File: src/rtl/loader_pkg.sv
// Shared types and constants for the UART program loader.
// Optional checksum stage is enabled by defining LOADER_CHECKSUM_EN.
package loader_pkg;

    localparam int BYTE_W             = 8;
    localparam int DEFAULT_WORD_BYTES = 4;
    localparam int DEFAULT_DEPTH      = 32;

`ifdef LOADER_CHECKSUM_EN
    typedef enum logic [2:0] {
        ST_LEN  = 3'd0,
        ST_DATA = 3'd1,
        ST_CSUM = 3'd2,
        ST_DONE = 3'd3,
        ST_ERR  = 3'd4
    } loader_state_e;
    localparam loader_state_e ST_AFTER_PAYLOAD = ST_CSUM;
`else
    typedef enum logic [2:0] {
        ST_LEN  = 3'd0,
        ST_DATA = 3'd1,
        ST_DONE = 3'd3,
        ST_ERR  = 3'd4
    } loader_state_e;
    localparam loader_state_e ST_AFTER_PAYLOAD = ST_DONE;
`endif

    typedef enum logic [1:0] {
        RX_IDLE  = 2'd0,
        RX_START = 2'd1,
        RX_DATA  = 2'd2,
        RX_STOP  = 2'd3
    } rx_state_e;

    // Counter width able to hold values 0..n-1, never narrower than one bit.
    function automatic int cnt_width(input int n);
        return (n <= 1) ? 1 : $clog2(n);
    endfunction

endpackage

File: src/rtl/uart_rx.sv
// 8N1 UART receiver: 2-flop synchroniser, mid-bit sampling, one-cycle
// rx_valid pulse per good byte and rx_ferr pulse on a low stop bit.
module uart_rx
    import loader_pkg::*;
#(
    parameter int CLK_PER_HALF_BIT = 2604
) (
    input  logic                clk,
    input  logic                rstn,
    input  logic                rxd,
    output logic [BYTE_W-1:0]   rx_data,
    output logic                rx_valid,
    output logic                rx_ferr
);

    localparam int BIT_CYC = 2 * CLK_PER_HALF_BIT;
    localparam int CW      = cnt_width(BIT_CYC);
    localparam logic [CW-1:0] HALF_M1 = CW'(CLK_PER_HALF_BIT - 1);
    localparam logic [CW-1:0] BIT_M1  = CW'(BIT_CYC - 1);

    logic              sync1_q, sync2_q, prev_q;
    rx_state_e         st_q, st_d;
    logic [CW-1:0]     cnt_q, cnt_d;
    logic [2:0]        bit_q, bit_d;
    logic [BYTE_W-1:0] sh_q, sh_d;
    logic [BYTE_W-1:0] data_q, data_d;
    logic              valid_q, valid_d;
    logic              ferr_q, ferr_d;

    // Synchroniser and edge-history flops; idle line is high.
    always_ff @(posedge clk or negedge rstn) begin
        if (!rstn) begin
            sync1_q <= 1'b1;
            sync2_q <= 1'b1;
            prev_q  <= 1'b1;
        end else begin
            sync1_q <= rxd;
            sync2_q <= sync1_q;
            prev_q  <= sync2_q;
        end
    end

    // Bit-timing state machine next-state logic.
    always_comb begin
        st_d    = st_q;
        cnt_d   = cnt_q;
        bit_d   = bit_q;
        sh_d    = sh_q;
        data_d  = data_q;
        valid_d = 1'b0;
        ferr_d  = 1'b0;
        case (st_q)
            RX_IDLE: begin
                if (prev_q && !sync2_q) begin
                    st_d  = RX_START;
                    cnt_d = HALF_M1;
                end else begin
                    st_d = RX_IDLE;
                end
            end
            RX_START: begin
                if (cnt_q == CW'(0)) begin
                    // A start bit that is high again at mid-bit was a glitch.
                    if (!sync2_q) begin
                        st_d  = RX_DATA;
                        cnt_d = BIT_M1;
                        bit_d = 3'd0;
                    end else begin
                        st_d = RX_IDLE;
                    end
                end else begin
                    cnt_d = cnt_q - CW'(1);
                end
            end
            RX_DATA: begin
                if (cnt_q == CW'(0)) begin
                    sh_d  = {sync2_q, sh_q[BYTE_W-1:1]};
                    cnt_d = BIT_M1;
                    if (bit_q == 3'd7) begin
                        st_d = RX_STOP;
                    end else begin
                        bit_d = bit_q + 3'd1;
                    end
                end else begin
                    cnt_d = cnt_q - CW'(1);
                end
            end
            RX_STOP: begin
                if (cnt_q == CW'(0)) begin
                    st_d = RX_IDLE;
                    if (sync2_q) begin
                        valid_d = 1'b1;
                        data_d  = sh_q;
                    end else begin
                        ferr_d = 1'b1;
                    end
                end else begin
                    cnt_d = cnt_q - CW'(1);
                end
            end
            default: begin
                st_d = RX_IDLE;
            end
        endcase
    end

    // Receiver state and output registers.
    always_ff @(posedge clk or negedge rstn) begin
        if (!rstn) begin
            st_q    <= RX_IDLE;
            cnt_q   <= CW'(0);
            bit_q   <= 3'd0;
            sh_q    <= 8'h00;
            data_q  <= 8'h00;
            valid_q <= 1'b0;
            ferr_q  <= 1'b0;
        end else begin
            st_q    <= st_d;
            cnt_q   <= cnt_d;
            bit_q   <= bit_d;
            sh_q    <= sh_d;
            data_q  <= data_d;
            valid_q <= valid_d;
            ferr_q  <= ferr_d;
        end
    end

    assign rx_data  = data_q;
    assign rx_valid = valid_q;
    assign rx_ferr  = ferr_q;

endmodule

File: src/rtl/program_loader.sv
// Loads a length-prefixed little-endian program from UART into instruction
// memory, then releases the core. Define LOADER_CHECKSUM_EN for a trailing XOR byte.
module program_loader
    import loader_pkg::*;
#(
    parameter int CLK_PER_HALF_BIT = 2604,
    parameter int DEPTH            = DEFAULT_DEPTH,
    parameter int WORD_BYTES       = DEFAULT_WORD_BYTES
) (
    input  logic                         clk,
    input  logic                         rstn,
    input  logic                         rxd,
    output logic                         imem_we,
    output logic [$clog2(DEPTH)-1:0]     imem_addr,
    output logic [BYTE_W*WORD_BYTES-1:0] imem_wdata,
    output logic                         core_rstn,
    output logic                         load_done,
    output logic                         load_err
);

    localparam int AW  = $clog2(DEPTH);
    localparam int WW  = BYTE_W * WORD_BYTES;
    localparam int BCW = cnt_width(WORD_BYTES);

    logic [BYTE_W-1:0] rx_data_s;
    logic              rx_valid_s;
    logic              rx_ferr_s;

    loader_state_e     state_q, state_d;
    logic [BCW-1:0]    byte_cnt_q, byte_cnt_d;
    logic [AW-1:0]     word_cnt_q, word_cnt_d;
    logic [AW-1:0]     last_word_q, last_word_d;
    logic [WW-1:0]     shift_q, shift_d;
    logic              we_q, we_d;
    logic [AW-1:0]     addr_q, addr_d;
    logic [WW-1:0]     wdata_q, wdata_d;
    logic              done_q, done_d;
    logic              err_q, err_d;
    logic              core_rstn_q, core_rstn_d;
    logic [WW-1:0]     asm_s;
    logic              byte_last_s;
`ifdef LOADER_CHECKSUM_EN
    logic [BYTE_W-1:0] csum_q, csum_d;
`endif

    uart_rx #(
        .CLK_PER_HALF_BIT(CLK_PER_HALF_BIT)
    ) u_uart_rx (
        .clk      (clk),
        .rstn     (rstn),
        .rxd      (rxd),
        .rx_data  (rx_data_s),
        .rx_valid (rx_valid_s),
        .rx_ferr  (rx_ferr_s)
    );

    // New byte enters at the top, so after WORD_BYTES bytes the first is the LSB.
    assign asm_s       = (shift_q >> BYTE_W) | (WW'(rx_data_s) << (WW - BYTE_W));
    assign byte_last_s = (byte_cnt_q == BCW'(WORD_BYTES - 1));

    // Loader FSM next-state and registered-output logic.
    always_comb begin
        state_d     = state_q;
        byte_cnt_d  = byte_cnt_q;
        word_cnt_d  = word_cnt_q;
        last_word_d = last_word_q;
        shift_d     = shift_q;
        we_d        = 1'b0;
        addr_d      = addr_q;
        wdata_d     = wdata_q;
`ifdef LOADER_CHECKSUM_EN
        csum_d      = csum_q;
`endif
        case (state_q)
            ST_LEN: begin
                if (rx_ferr_s) begin
                    state_d = ST_ERR;
                end else if (rx_valid_s) begin
                    shift_d = asm_s;
`ifdef LOADER_CHECKSUM_EN
                    csum_d  = csum_q ^ rx_data_s;
`endif
                    if (byte_last_s) begin
                        byte_cnt_d = BCW'(0);
                        if (64'(asm_s) > 64'(DEPTH)) begin
                            state_d = ST_ERR;
                        end else if (asm_s == WW'(0)) begin
                            state_d = ST_AFTER_PAYLOAD;
                        end else begin
                            state_d     = ST_DATA;
                            word_cnt_d  = AW'(0);
                            last_word_d = AW'(asm_s - WW'(1));
                        end
                    end else begin
                        byte_cnt_d = byte_cnt_q + BCW'(1);
                    end
                end else begin
                    state_d = ST_LEN;
                end
            end
            ST_DATA: begin
                if (rx_ferr_s) begin
                    state_d = ST_ERR;
                end else if (rx_valid_s) begin
                    shift_d = asm_s;
`ifdef LOADER_CHECKSUM_EN
                    csum_d  = csum_q ^ rx_data_s;
`endif
                    if (byte_last_s) begin
                        byte_cnt_d = BCW'(0);
                        we_d       = 1'b1;
                        addr_d     = word_cnt_q;
                        wdata_d    = asm_s;
                        if (word_cnt_q == last_word_q) begin
                            state_d = ST_AFTER_PAYLOAD;
                        end else begin
                            word_cnt_d = word_cnt_q + AW'(1);
                        end
                    end else begin
                        byte_cnt_d = byte_cnt_q + BCW'(1);
                    end
                end else begin
                    state_d = ST_DATA;
                end
            end
`ifdef LOADER_CHECKSUM_EN
            ST_CSUM: begin
                if (rx_ferr_s) begin
                    state_d = ST_ERR;
                end else if (rx_valid_s) begin
                    state_d = (rx_data_s == csum_q) ? ST_DONE : ST_ERR;
                end else begin
                    state_d = ST_CSUM;
                end
            end
`endif
            ST_DONE: begin
                state_d = ST_DONE;
            end
            ST_ERR: begin
                state_d = ST_ERR;
            end
            default: begin
                state_d = ST_ERR;
            end
        endcase
        done_d      = (state_d == ST_DONE);
        err_d       = (state_d == ST_ERR);
        core_rstn_d = (state_d == ST_DONE);
    end

    // Loader state, counters and output registers.
    always_ff @(posedge clk or negedge rstn) begin
        if (!rstn) begin
            state_q     <= ST_LEN;
            byte_cnt_q  <= BCW'(0);
            word_cnt_q  <= AW'(0);
            last_word_q <= AW'(0);
            shift_q     <= WW'(0);
            we_q        <= 1'b0;
            addr_q      <= AW'(0);
            wdata_q     <= WW'(0);
            done_q      <= 1'b0;
            err_q       <= 1'b0;
            core_rstn_q <= 1'b0;
`ifdef LOADER_CHECKSUM_EN
            csum_q      <= 8'h00;
`endif
        end else begin
            state_q     <= state_d;
            byte_cnt_q  <= byte_cnt_d;
            word_cnt_q  <= word_cnt_d;
            last_word_q <= last_word_d;
            shift_q     <= shift_d;
            we_q        <= we_d;
            addr_q      <= addr_d;
            wdata_q     <= wdata_d;
            done_q      <= done_d;
            err_q       <= err_d;
            core_rstn_q <= core_rstn_d;
`ifdef LOADER_CHECKSUM_EN
            csum_q      <= csum_d;
`endif
        end
    end

    assign imem_we    = we_q;
    assign imem_addr  = addr_q;
    assign imem_wdata = wdata_q;
    assign core_rstn  = core_rstn_q;
    assign load_done  = done_q;
    assign load_err   = err_q;

endmodule

File: config.mk
export PLATFORM = asap7
export DESIGN_NAME = program_loader
export DESIGN_NICKNAME = d
export VERILOG_FILES = /design/src/rtl/loader_pkg.sv /design/src/rtl/uart_rx.sv /design/src/rtl/program_loader.sv
export SDC_FILE = /design/constraint.sdc
export NUM_CORES = 1
export LEC_CHECK = 0
export BUFFER_PORTS_ARGS = -buffer_cell BUFx2_ASAP7_75t_R
export CAP_MARGIN = 20
export CORE_MARGIN = 1
export CORE_UTILIZATION = 61
export CORNER = TC
export DETAILED_ROUTE_END_ITERATION = 10
export PLACE_DENSITY = 0.86
export SYNTH_ARGS = -nofsm -noshare
export SYNTH_HDL_FRONTEND = slang
export SYNTH_SLANG_ARGS = --single-unit
export TNS_END_PERCENT = 20
File: constraint.sdc
# times in ps, capacitances in fF
create_clock -name clk -period 405 [get_ports clk]
set_input_delay 81 -clock clk [delete_from_list [all_inputs] [get_ports clk]]
set_output_delay 81 -clock clk [all_outputs]
set_load 1 [all_outputs]
==> out/qor_table.md, run 1 <==
| Parameter | This run |
|:---|:---|
| Clock network power share | 54.6% |
| Via count | 5441 |
| TNS Setup | 0 ps |
| Endpoint of the worst register-to-register path | u_uart_rx.cnt_q[5] |
| Max-cap viol count | 0 |
| Sequential share of power | 34.6% |
| HPWL reported at the end of detailed placement | 990.9 um |
| # clock sinks | 116 |
| Critical path data arrival time | 415 ps |
| FFs w/ async S/R, synth | 100.0% |
| Share of the clock period used by the worst path | 86.81% |
| Post-synthesis share of cell area spent on full adders, half adders and majority gates | 0% |
| Post-synthesis compound-gate area fraction | 17.98% |
| Hold Worst Slack | 12.65 ps |
| Fraction of layout cells with a size suffix above 1 | 28.67% |
| Pwr Density | 7495 nW/um^2 |
| Final Critical Period | 351.6 ps |
| Final hold violation count | 0 |
| Inst Count DP | 768 |
| TritonCTS Buffers | 17 |
| Rows | 43 |
| Transition time of the tightest slew-check pin | 186.5 ps |
| Avg Vias per Cell | 6.793 |
| Worst voltage drop across the vdd grid | 0.004374 V |
| Largest net degree at the start of global routing | 53 |
| Post-route non-filler standard cell count | 801 |
| Remaining global-route overflow | 0 |
| Final setup vio count | 0 |
| Average wire per cell in the routed design | 1.734 um |
| Pleak | 81.88 nW |
| Overall die height | 13.72 um |
| Setup repair after global routing missed its margin | no |
| Required time of the critical path | 468 ps |
| Combinational family with the most area after synthesis | simple AND/OR/NAND/NOR gates |
| Fillers | 655 |
| Switching fraction of total power | 28.14% |
| Startpoint kind of the worst setup timing path | register |
| Antenna violation net count after detailed routing | 0 |
| Relative area change from synthesis to final layout | 17.74% |
| Post-synthesis xor/xnor area fraction | 2.295% |
| Clock tree from TritonCTS | built |
| Number of buffers on the longest clock path | 2 |
| Instance count of the mapped netlist | 544 |
| Starting DRT DRC Count | 137 |
| Effective utilization at floorplan | 61.92% |
| Largest cells by area after synthesis | DFFASRHQNx1_ASAP7_75t_R, NAND2x1_ASAP7_75t_R, AOI21x1_ASAP7_75t_R |
| Vias in the first global route | 4920 |
| Dominant cell type by area after synthesis | DFFASRHQNx1_ASAP7_75t_R |
| Area fraction of the dominant cell type after synthesis | 52.44% |
| Maximum fanout along the worst path | 15 |
| Area of the mapped netlist | 83.85 sq um |
| Warnings, synthesis | 1 |
| Number of distinct library cells after synthesis | 37 |
| Global-route wire length before repair | 2310 um |
| Startpoint of the most critical register-to-register path | u_uart_rx.cnt_q[0] |
| Final cell utilization of the core | 72.90% |
| Standard cell core area | 135.4 sq um |
| Final Routed Wirelength | 1389 um |
| Hold buffer count at cts | 1 |
| DR top layer | M5 |
| Count of port buffers added during placement | 43 |
| Later-pin clock latency in the skew report | 83 ps |
| Count of antenna diodes in the layout | 0 |
| Maximum operating frequency | 2844 MHz |
| Detailed-routed wire length on M3 | 738 um |
| Count of pins on the block boundary | 44 |
| Drt drc | 0 |
| Post-synthesis simple-gate area fraction | 21.39% |
| Clock skew after layout | 5.005 ps |
| Final weighted congestion in routability-driven placement | 0.5403 |
| Worst setup path class | reg2reg |
| Clk pin slew, worst setup/hold paths | 14 ps |
| Avg Synthesized Cell Area | 0.1541 sq um |
| Setup crit end kind | register |
| Combined global-route utilization of all metal layers | 9.367% |
| Area of the die | 188.3 sq um |
| Class of the tightest hold or removal check | in2async |
| Fraction of the yosys area taken by sequential cells | 52.44% |
| Most used flip-flop cell after synthesis | DFFASRHQNx1_ASAP7_75t_R |
| First-pass DRT Iterations | 4 |
| Quantity of gates resized following cts | 0 |
| Cell at the root of the clock tree | BUFx4_ASAP7_75t_R |
| Switch Pwr | 0.2082 mW |
| Die W | 13.72 um |
| Worst R2R Setup Slack | 53 ps |
| Post-synthesis register bit count | 116 |
| Result of the run | finished clean |
| Gate power share | 10.8% |
| Count of buffers added by post-CTS timing repair for setup | 0 |
| Reg2Reg Depth | 5 |
| Max_slew headroom | 41.72% |
| Number of nets in the finished design | 705 |
| H-Tree Depth | 4 |
| Wl on M2 | 500 um |
| M4 routed WL | 110 um |
| Cell internal pwr | 0.5316 mW |
| Max-slew violation count | 0 |
-- cells in the final DEF (no fill, tap or decap), types with 2 or more instances in the layout --
cell,count
OR3x1_ASAP7_75t_R,16
XNOR2x2_ASAP7_75t_R,9
DFFASRHQNx1_ASAP7_75t_R,116
AND4x1_ASAP7_75t_R,14
AO21x1_ASAP7_75t_R,12
NAND2x1_ASAP7_75t_R,61
INVx1_ASAP7_75t_R,64
OA211x2_ASAP7_75t_R,8
OR2x2_ASAP7_75t_R,3
BUFx3_ASAP7_75t_R,6
NAND3x1_ASAP7_75t_R,2
OAI22x1_ASAP7_75t_R,12
AO32x1_ASAP7_75t_R,5
TIEHIx1_ASAP7_75t_R,116
NOR2x1_ASAP7_75t_R,9
OR5x1_ASAP7_75t_R,2
AND2x2_ASAP7_75t_R,47
BUFx10_ASAP7_75t_R,19
AND3x1_ASAP7_75t_R,25
OAI21x1_ASAP7_75t_R,3
OR4x1_ASAP7_75t_R,3
AOI21x1_ASAP7_75t_R,44
BUFx2_ASAP7_75t_R,44
INVx4_ASAP7_75t_R,2
XOR2x2_ASAP7_75t_R,3
OA22x2_ASAP7_75t_R,2
BUFx8_ASAP7_75t_R,7
OA21x2_ASAP7_75t_R,44
AND5x1_ASAP7_75t_R,3
-- kinds of logic after synthesis --
| kind of cell | Yosys count |
|---|---|
| DFF | 116 |
| buffers and inverters | 90 |
| xor gates and xnor gates | 12 |
| and+or+nand+nor | 192 |
| other | 1 |
| AOI/OAI and AO/OA | 133 |
-- power by group through the flow --
stage / clock network [mW] / logic, mW / registers, mW
2_1_floorplan: 0 / 0.0748 / 0.253
3_3_place_gp: 0 / 0.0778 / 0.260
3_5_place_dp: 0 / 0.0787 / 0.261
4_1_cts: 0.407 / 0.0794 / 0.256
5_1_grt: 0.419 / 0.0852 / 0.258
6_report: 0.404 / 0.0800 / 0.256
-- flip-flops by register name, summed over array words and instances (netlist names), 3 cells and up --
signal             flops
u_uart_rx.rx_data      8
word_cnt_q             5
u_uart_rx.bit_q        3
imem_addr              5
shift_q               24
last_word_q            5
u_uart_rx.sh_q         8
imem_wdata            32
u_uart_rx.cnt_q       13
-- critical path, stage by stage, from the launching register on --
cell and delay, ps:
DFFASRHQNx1_ASAP7_75t_R 91, NAND3x2_ASAP7_75t_R 22, OR5x2_ASAP7_75t_R 67, OR3x2_ASAP7_75t_R 60, NAND2x1_ASAP7_75t_R 50, OA22x2_ASAP7_75t_R 37
-- through the flow --
step | cell area, sq um | worst slack (ps) | total power [mW]
final | 98.72 | 53.41 | 0.7399
after floorplan | 88.88 | 94.24 | 0.3282
after global placement | 93.02 | 67.32 | 0.3375
after global routing | 98.72 | 44.28 | 0.7620
after detailed placement | 93.02 | 59.57 | 0.3395
after CTS | 98.72 | 56.15 | 0.7428
-- routing by layer --
metal | GRT usage [%] | vias to the layer above
M1 | - | 2024
M2 | 21.40 | 3075
M4 | 2.768 | 45
M5 | 3.433 | 0
M7 | 0 | -
M6 | 0 | 0
M3 | 18.61 | 297
-- final cells by class --
cell class | count | area [sq um] | share of cell area, %
flip-flops and latches | 116 | 43.97 | 44.54
well taps | 86 | 2.508 | 2.540
repair buffers | 50 | 3.805 | 3.855
multi-input cells | 337 | 34.93 | 35.39
inverters | 64 | 2.799 | 2.836
clock inverters | 4 | 0.3499 | 0.3545
clock buffers | 28 | 5.278 | 5.346
tie cells | 116 | 5.074 | 5.140
-- cell usage after synthesis, types with 3 or more instances --
cell type,count
AND5x1_ASAP7_75t_R,3
BUFx3_ASAP7_75t_R,4
OR2x2_ASAP7_75t_R,3
OA21x2_ASAP7_75t_R,44
AOI21x1_ASAP7_75t_R,44
AND2x2_ASAP7_75t_R,47
INVx1_ASAP7_75t_R,64
DFFASRHQNx1_ASAP7_75t_R,116
AO32x1_ASAP7_75t_R,5
NAND2x1_ASAP7_75t_R,61
NOR2x1_ASAP7_75t_R,9
AND4x1_ASAP7_75t_R,14
OR4x1_ASAP7_75t_R,3
OAI21x1_ASAP7_75t_R,3
XNOR2x2_ASAP7_75t_R,9
OA211x2_ASAP7_75t_R,8
XOR2x2_ASAP7_75t_R,3
AND3x1_ASAP7_75t_R,25
OR3x1_ASAP7_75t_R,16
AO21x1_ASAP7_75t_R,12
BUFx2_ASAP7_75t_R,20
OAI22x1_ASAP7_75t_R,12
-- worst max path at each step --
stage | from | to | slack, ps
3_3_place_gp | u_uart_rx.cnt_q[0] | u_uart_rx.cnt_q[3] | 67
5_1_grt | u_uart_rx.cnt_q[0] | u_uart_rx.cnt_q[5] | 44
4_1_cts | u_uart_rx.cnt_q[0] | u_uart_rx.cnt_q[5] | 56
3_5_place_dp | u_uart_rx.cnt_q[0] | u_uart_rx.cnt_q[8] | 60
2_1_floorplan | u_uart_rx.cnt_q[1] | u_uart_rx.cnt_q[6] | 94
6_report | u_uart_rx.cnt_q[0] | u_uart_rx.cnt_q[5] | 53
Power figures use the tool's default switching activity.
==> run 2, diff against run 1 <==
--- a/config.mk
+++ b/config.mk
@@ -12,6 +12,8 @@
 export CORNER = TC
 export DETAILED_ROUTE_END_ITERATION = 10
 export PLACE_DENSITY = 0.86
+export RECOVER_POWER = 25
+export REMOVE_ABC_BUFFERS = 1
 export SYNTH_ARGS = -nofsm -noshare
 export SYNTH_HDL_FRONTEND = slang
 export SYNTH_SLANG_ARGS = --single-unit
==> run 2 against run 1 <==
Net effect:
- global-route usage up 0.44 points
- critical path depth unchanged
- fmax down 1.2%
- cell count unchanged
- sequential cell count unchanged
- sequential share of layout area up 0.12 points
- core utilization down 0.19 points
- final area down 0.27%
==> out/qor_table.md, run 2 (same netlist as run 1, synthesis figures left out) <==
| Parameter | This run | vs previous |
|:---|:---|:---|
| Tot Pwr | 0.7306 mW | -1.3% |
| Overall die height | 13.72 um | unchanged |
| Transition time of the tightest slew-check pin | 304.4 ps | +117.9 ps |
| Relative area change from synthesis to final layout | 17.42% |  |
| Clock tree from TritonCTS | built |  |
| Later-pin clock latency in the skew report | 83 ps | about the same |
| Drt drc | 0 | unchanged |
| Most used cells in the layout excluding fill and tap cells | DFFASRHQNx1_ASAP7_75t_R, TIEHIx1_ASAP7_75t_R, INVx1_ASAP7_75t_R |  |
| Post-route non-filler standard cell count | 801 | unchanged |
| Effective utilization at floorplan | 61.92% | unchanged |
| H-Tree Depth | 4 | unchanged |
| Clk pin slew, worst setup/hold paths | 14 ps | about the same |
| Global-route wire length before repair | 2441 um | +5.7% |
| Pleak | 81.52 nW | -0.44% |
| Pwr Density | 7420 nW/um^2 | -1.0% |
| Maximum fanout along the worst path | 15 | unchanged |
| Worst setup slack after placement | 54.32 ps | -5.246 ps |
| Final cell utilization of the core | 72.71% | -0.19 points |
| Number of nets in the finished design | 705 | unchanged |
| Max-slew violation count | 0 | unchanged |
| Quantity of gates resized following cts | 0 | unchanged |
| Count of antenna diodes in the layout | 0 | unchanged |
| HPWL reported at the end of detailed placement | 1016 um | +2.5% |
| Count of pins on the block boundary | 44 | unchanged |
| Maximum operating frequency | 2810 MHz | -1.2% |
| Clock skew after layout | 5.463 ps | +0.4583 ps |
| Fraction of layout cells with a size suffix above 1 | 28.67% | unchanged |
| First-pass DRT Iterations | 4 | unchanged |
| Largest net degree at the start of global routing | 69 | +30% |
| Combined global-route utilization of all metal layers | 9.808% | +0.44 points |
| Die W | 13.72 um | unchanged |
| Max-cap viol count | 0 | unchanged |
| Class of the tightest hold or removal check | in2reg |  |
| Setup repair after global routing missed its margin | no |  |
| Max_slew headroom | 4.879% | -37 points |
| Final Routed Wirelength | 1441 um | +3.7% |
| Area of the die | 188.3 sq um | unchanged |
| Starting DRT DRC Count | 193 | +41% |
| Share of the clock period used by the worst path | 87.88% | +1.1 points |
| TNS Setup | 0 ps | unchanged |
| Rows | 43 | unchanged |
| TritonCTS Buffers | 17 | unchanged |
| Cell at the root of the clock tree | BUFx4_ASAP7_75t_R |  |
| Final setup vio count | 0 | unchanged |
| Worst setup path class | reg2reg |  |
| Final weighted congestion in routability-driven placement | 0.5340 | -1.2% |
| Critical path data arrival time | 419 ps | +4 ps |
| Final hold violation count | 0 | unchanged |
| Number of flip-flops under the largest register name | 32 | unchanged |
| Required time of the critical path | 468 ps | about the same |
| Inst Count DP | 768 | unchanged |
| # clock sinks | 116 | unchanged |
| Via count | 5498 | +1.0% |
| Worst voltage drop across the vdd grid | 0.004146 V | -5.2% |
| Setup crit end kind | register |  |
| Average wire per cell in the routed design | 1.799 um | +3.7% |
| Number of buffers on the longest clock path | 2 | unchanged |
| Remaining global-route overflow | 0 | unchanged |
| Final Critical Period | 355.9 ps | +4.330 ps |
| Result of the run | finished clean |  |
| Vias in the first global route | 5148 | +4.6% |
| Startpoint kind of the worst setup timing path | register |  |
| Standard cell core area | 135.4 sq um | unchanged |
| Avg Vias per Cell | 6.864 | +1.0% |
| Post-route setup slack | 49.08 ps | -4.330 ps |
| Antenna violation net count after detailed routing | 0 | unchanged |
| Count of port buffers added during placement | 43 | unchanged |
-- run 2: changes by cell type in the layout (fill, tap and decap cells not counted), sizes merged --
cell / delta
BUF: -1
INV: +1
-- run 2: power breakdown --
part           leakage, nW  internal [mW]  switching (mW)
clock                 7.74          0.254           0.138
sequential            16.8          0.228          0.0293
combinational         56.9         0.0365          0.0449
-- run 2: worst paths after layout --
check,from,endpoint,slack (ps),cells after the start
setup / recovery,u_uart_rx.cnt_q[0],u_uart_rx.cnt_q[3],49,5
hold / removal,rxd,u_uart_rx.sync1_q,16,2
setup reg to reg,u_uart_rx.cnt_q[0],u_uart_rx.cnt_q[3],49,5
hold reg to reg,u_uart_rx.sync1_q,u_uart_rx.sync2_q,49,1
max in group asynchronous,rstn,u_uart_rx.rx_data[5],173,2
min in group asynchronous,rstn,imem_wdata[10],22,1
-- run 2: cell type report --
class	instances	area, sq um
clock buffers	27	5.001
fillers	639	36.96
inverters	64	2.799
tie cells	116	5.074
repair buffers	50	3.762
well taps	86	2.508
multi-input cells	337	34.93
flip-flops and latches	116	43.97
clock inverters	5	0.4082
-- run 2: critical path, stage by stage, from the launching register on --
cell and delay, ps:
DFFASRHQNx1_ASAP7_75t_R 91, NAND3x2_ASAP7_75t_R 23, OR5x2_ASAP7_75t_R 68, OR3x2_ASAP7_75t_R 61
NAND2x1_ASAP7_75t_R 52, OA22x2_ASAP7_75t_R 38
-- run 2: stage by stage --
stage / hold slack, ps / cell area (sq um)
2_1_floorplan: 46.63 / 86.78
3_5_place_dp: 49.89 / 93.14
3_3_place_gp: 48.52 / 93.14
4_1_cts: 10.71 / 98.62
5_1_grt: 10.93 / 98.46
6_report: 16.14 / 98.46
-- run 2: repair_timing --
item | CTS | global route
endpoints found under the hold margin | 1 | 0
setup endpoints to repair | 0 | 0
setup buffers | 0 | 0
hold buffers | 1 | 0
-- run 2: metal layers --
metal,vias up,track usage (%),wire length [um]
M7,-,0,0
M6,0,0,0
M5,0,3.150,38
M4,56,2.934,134
M3,339,20.48,774
M2,3079,21.54,493
M1,2024,-,-
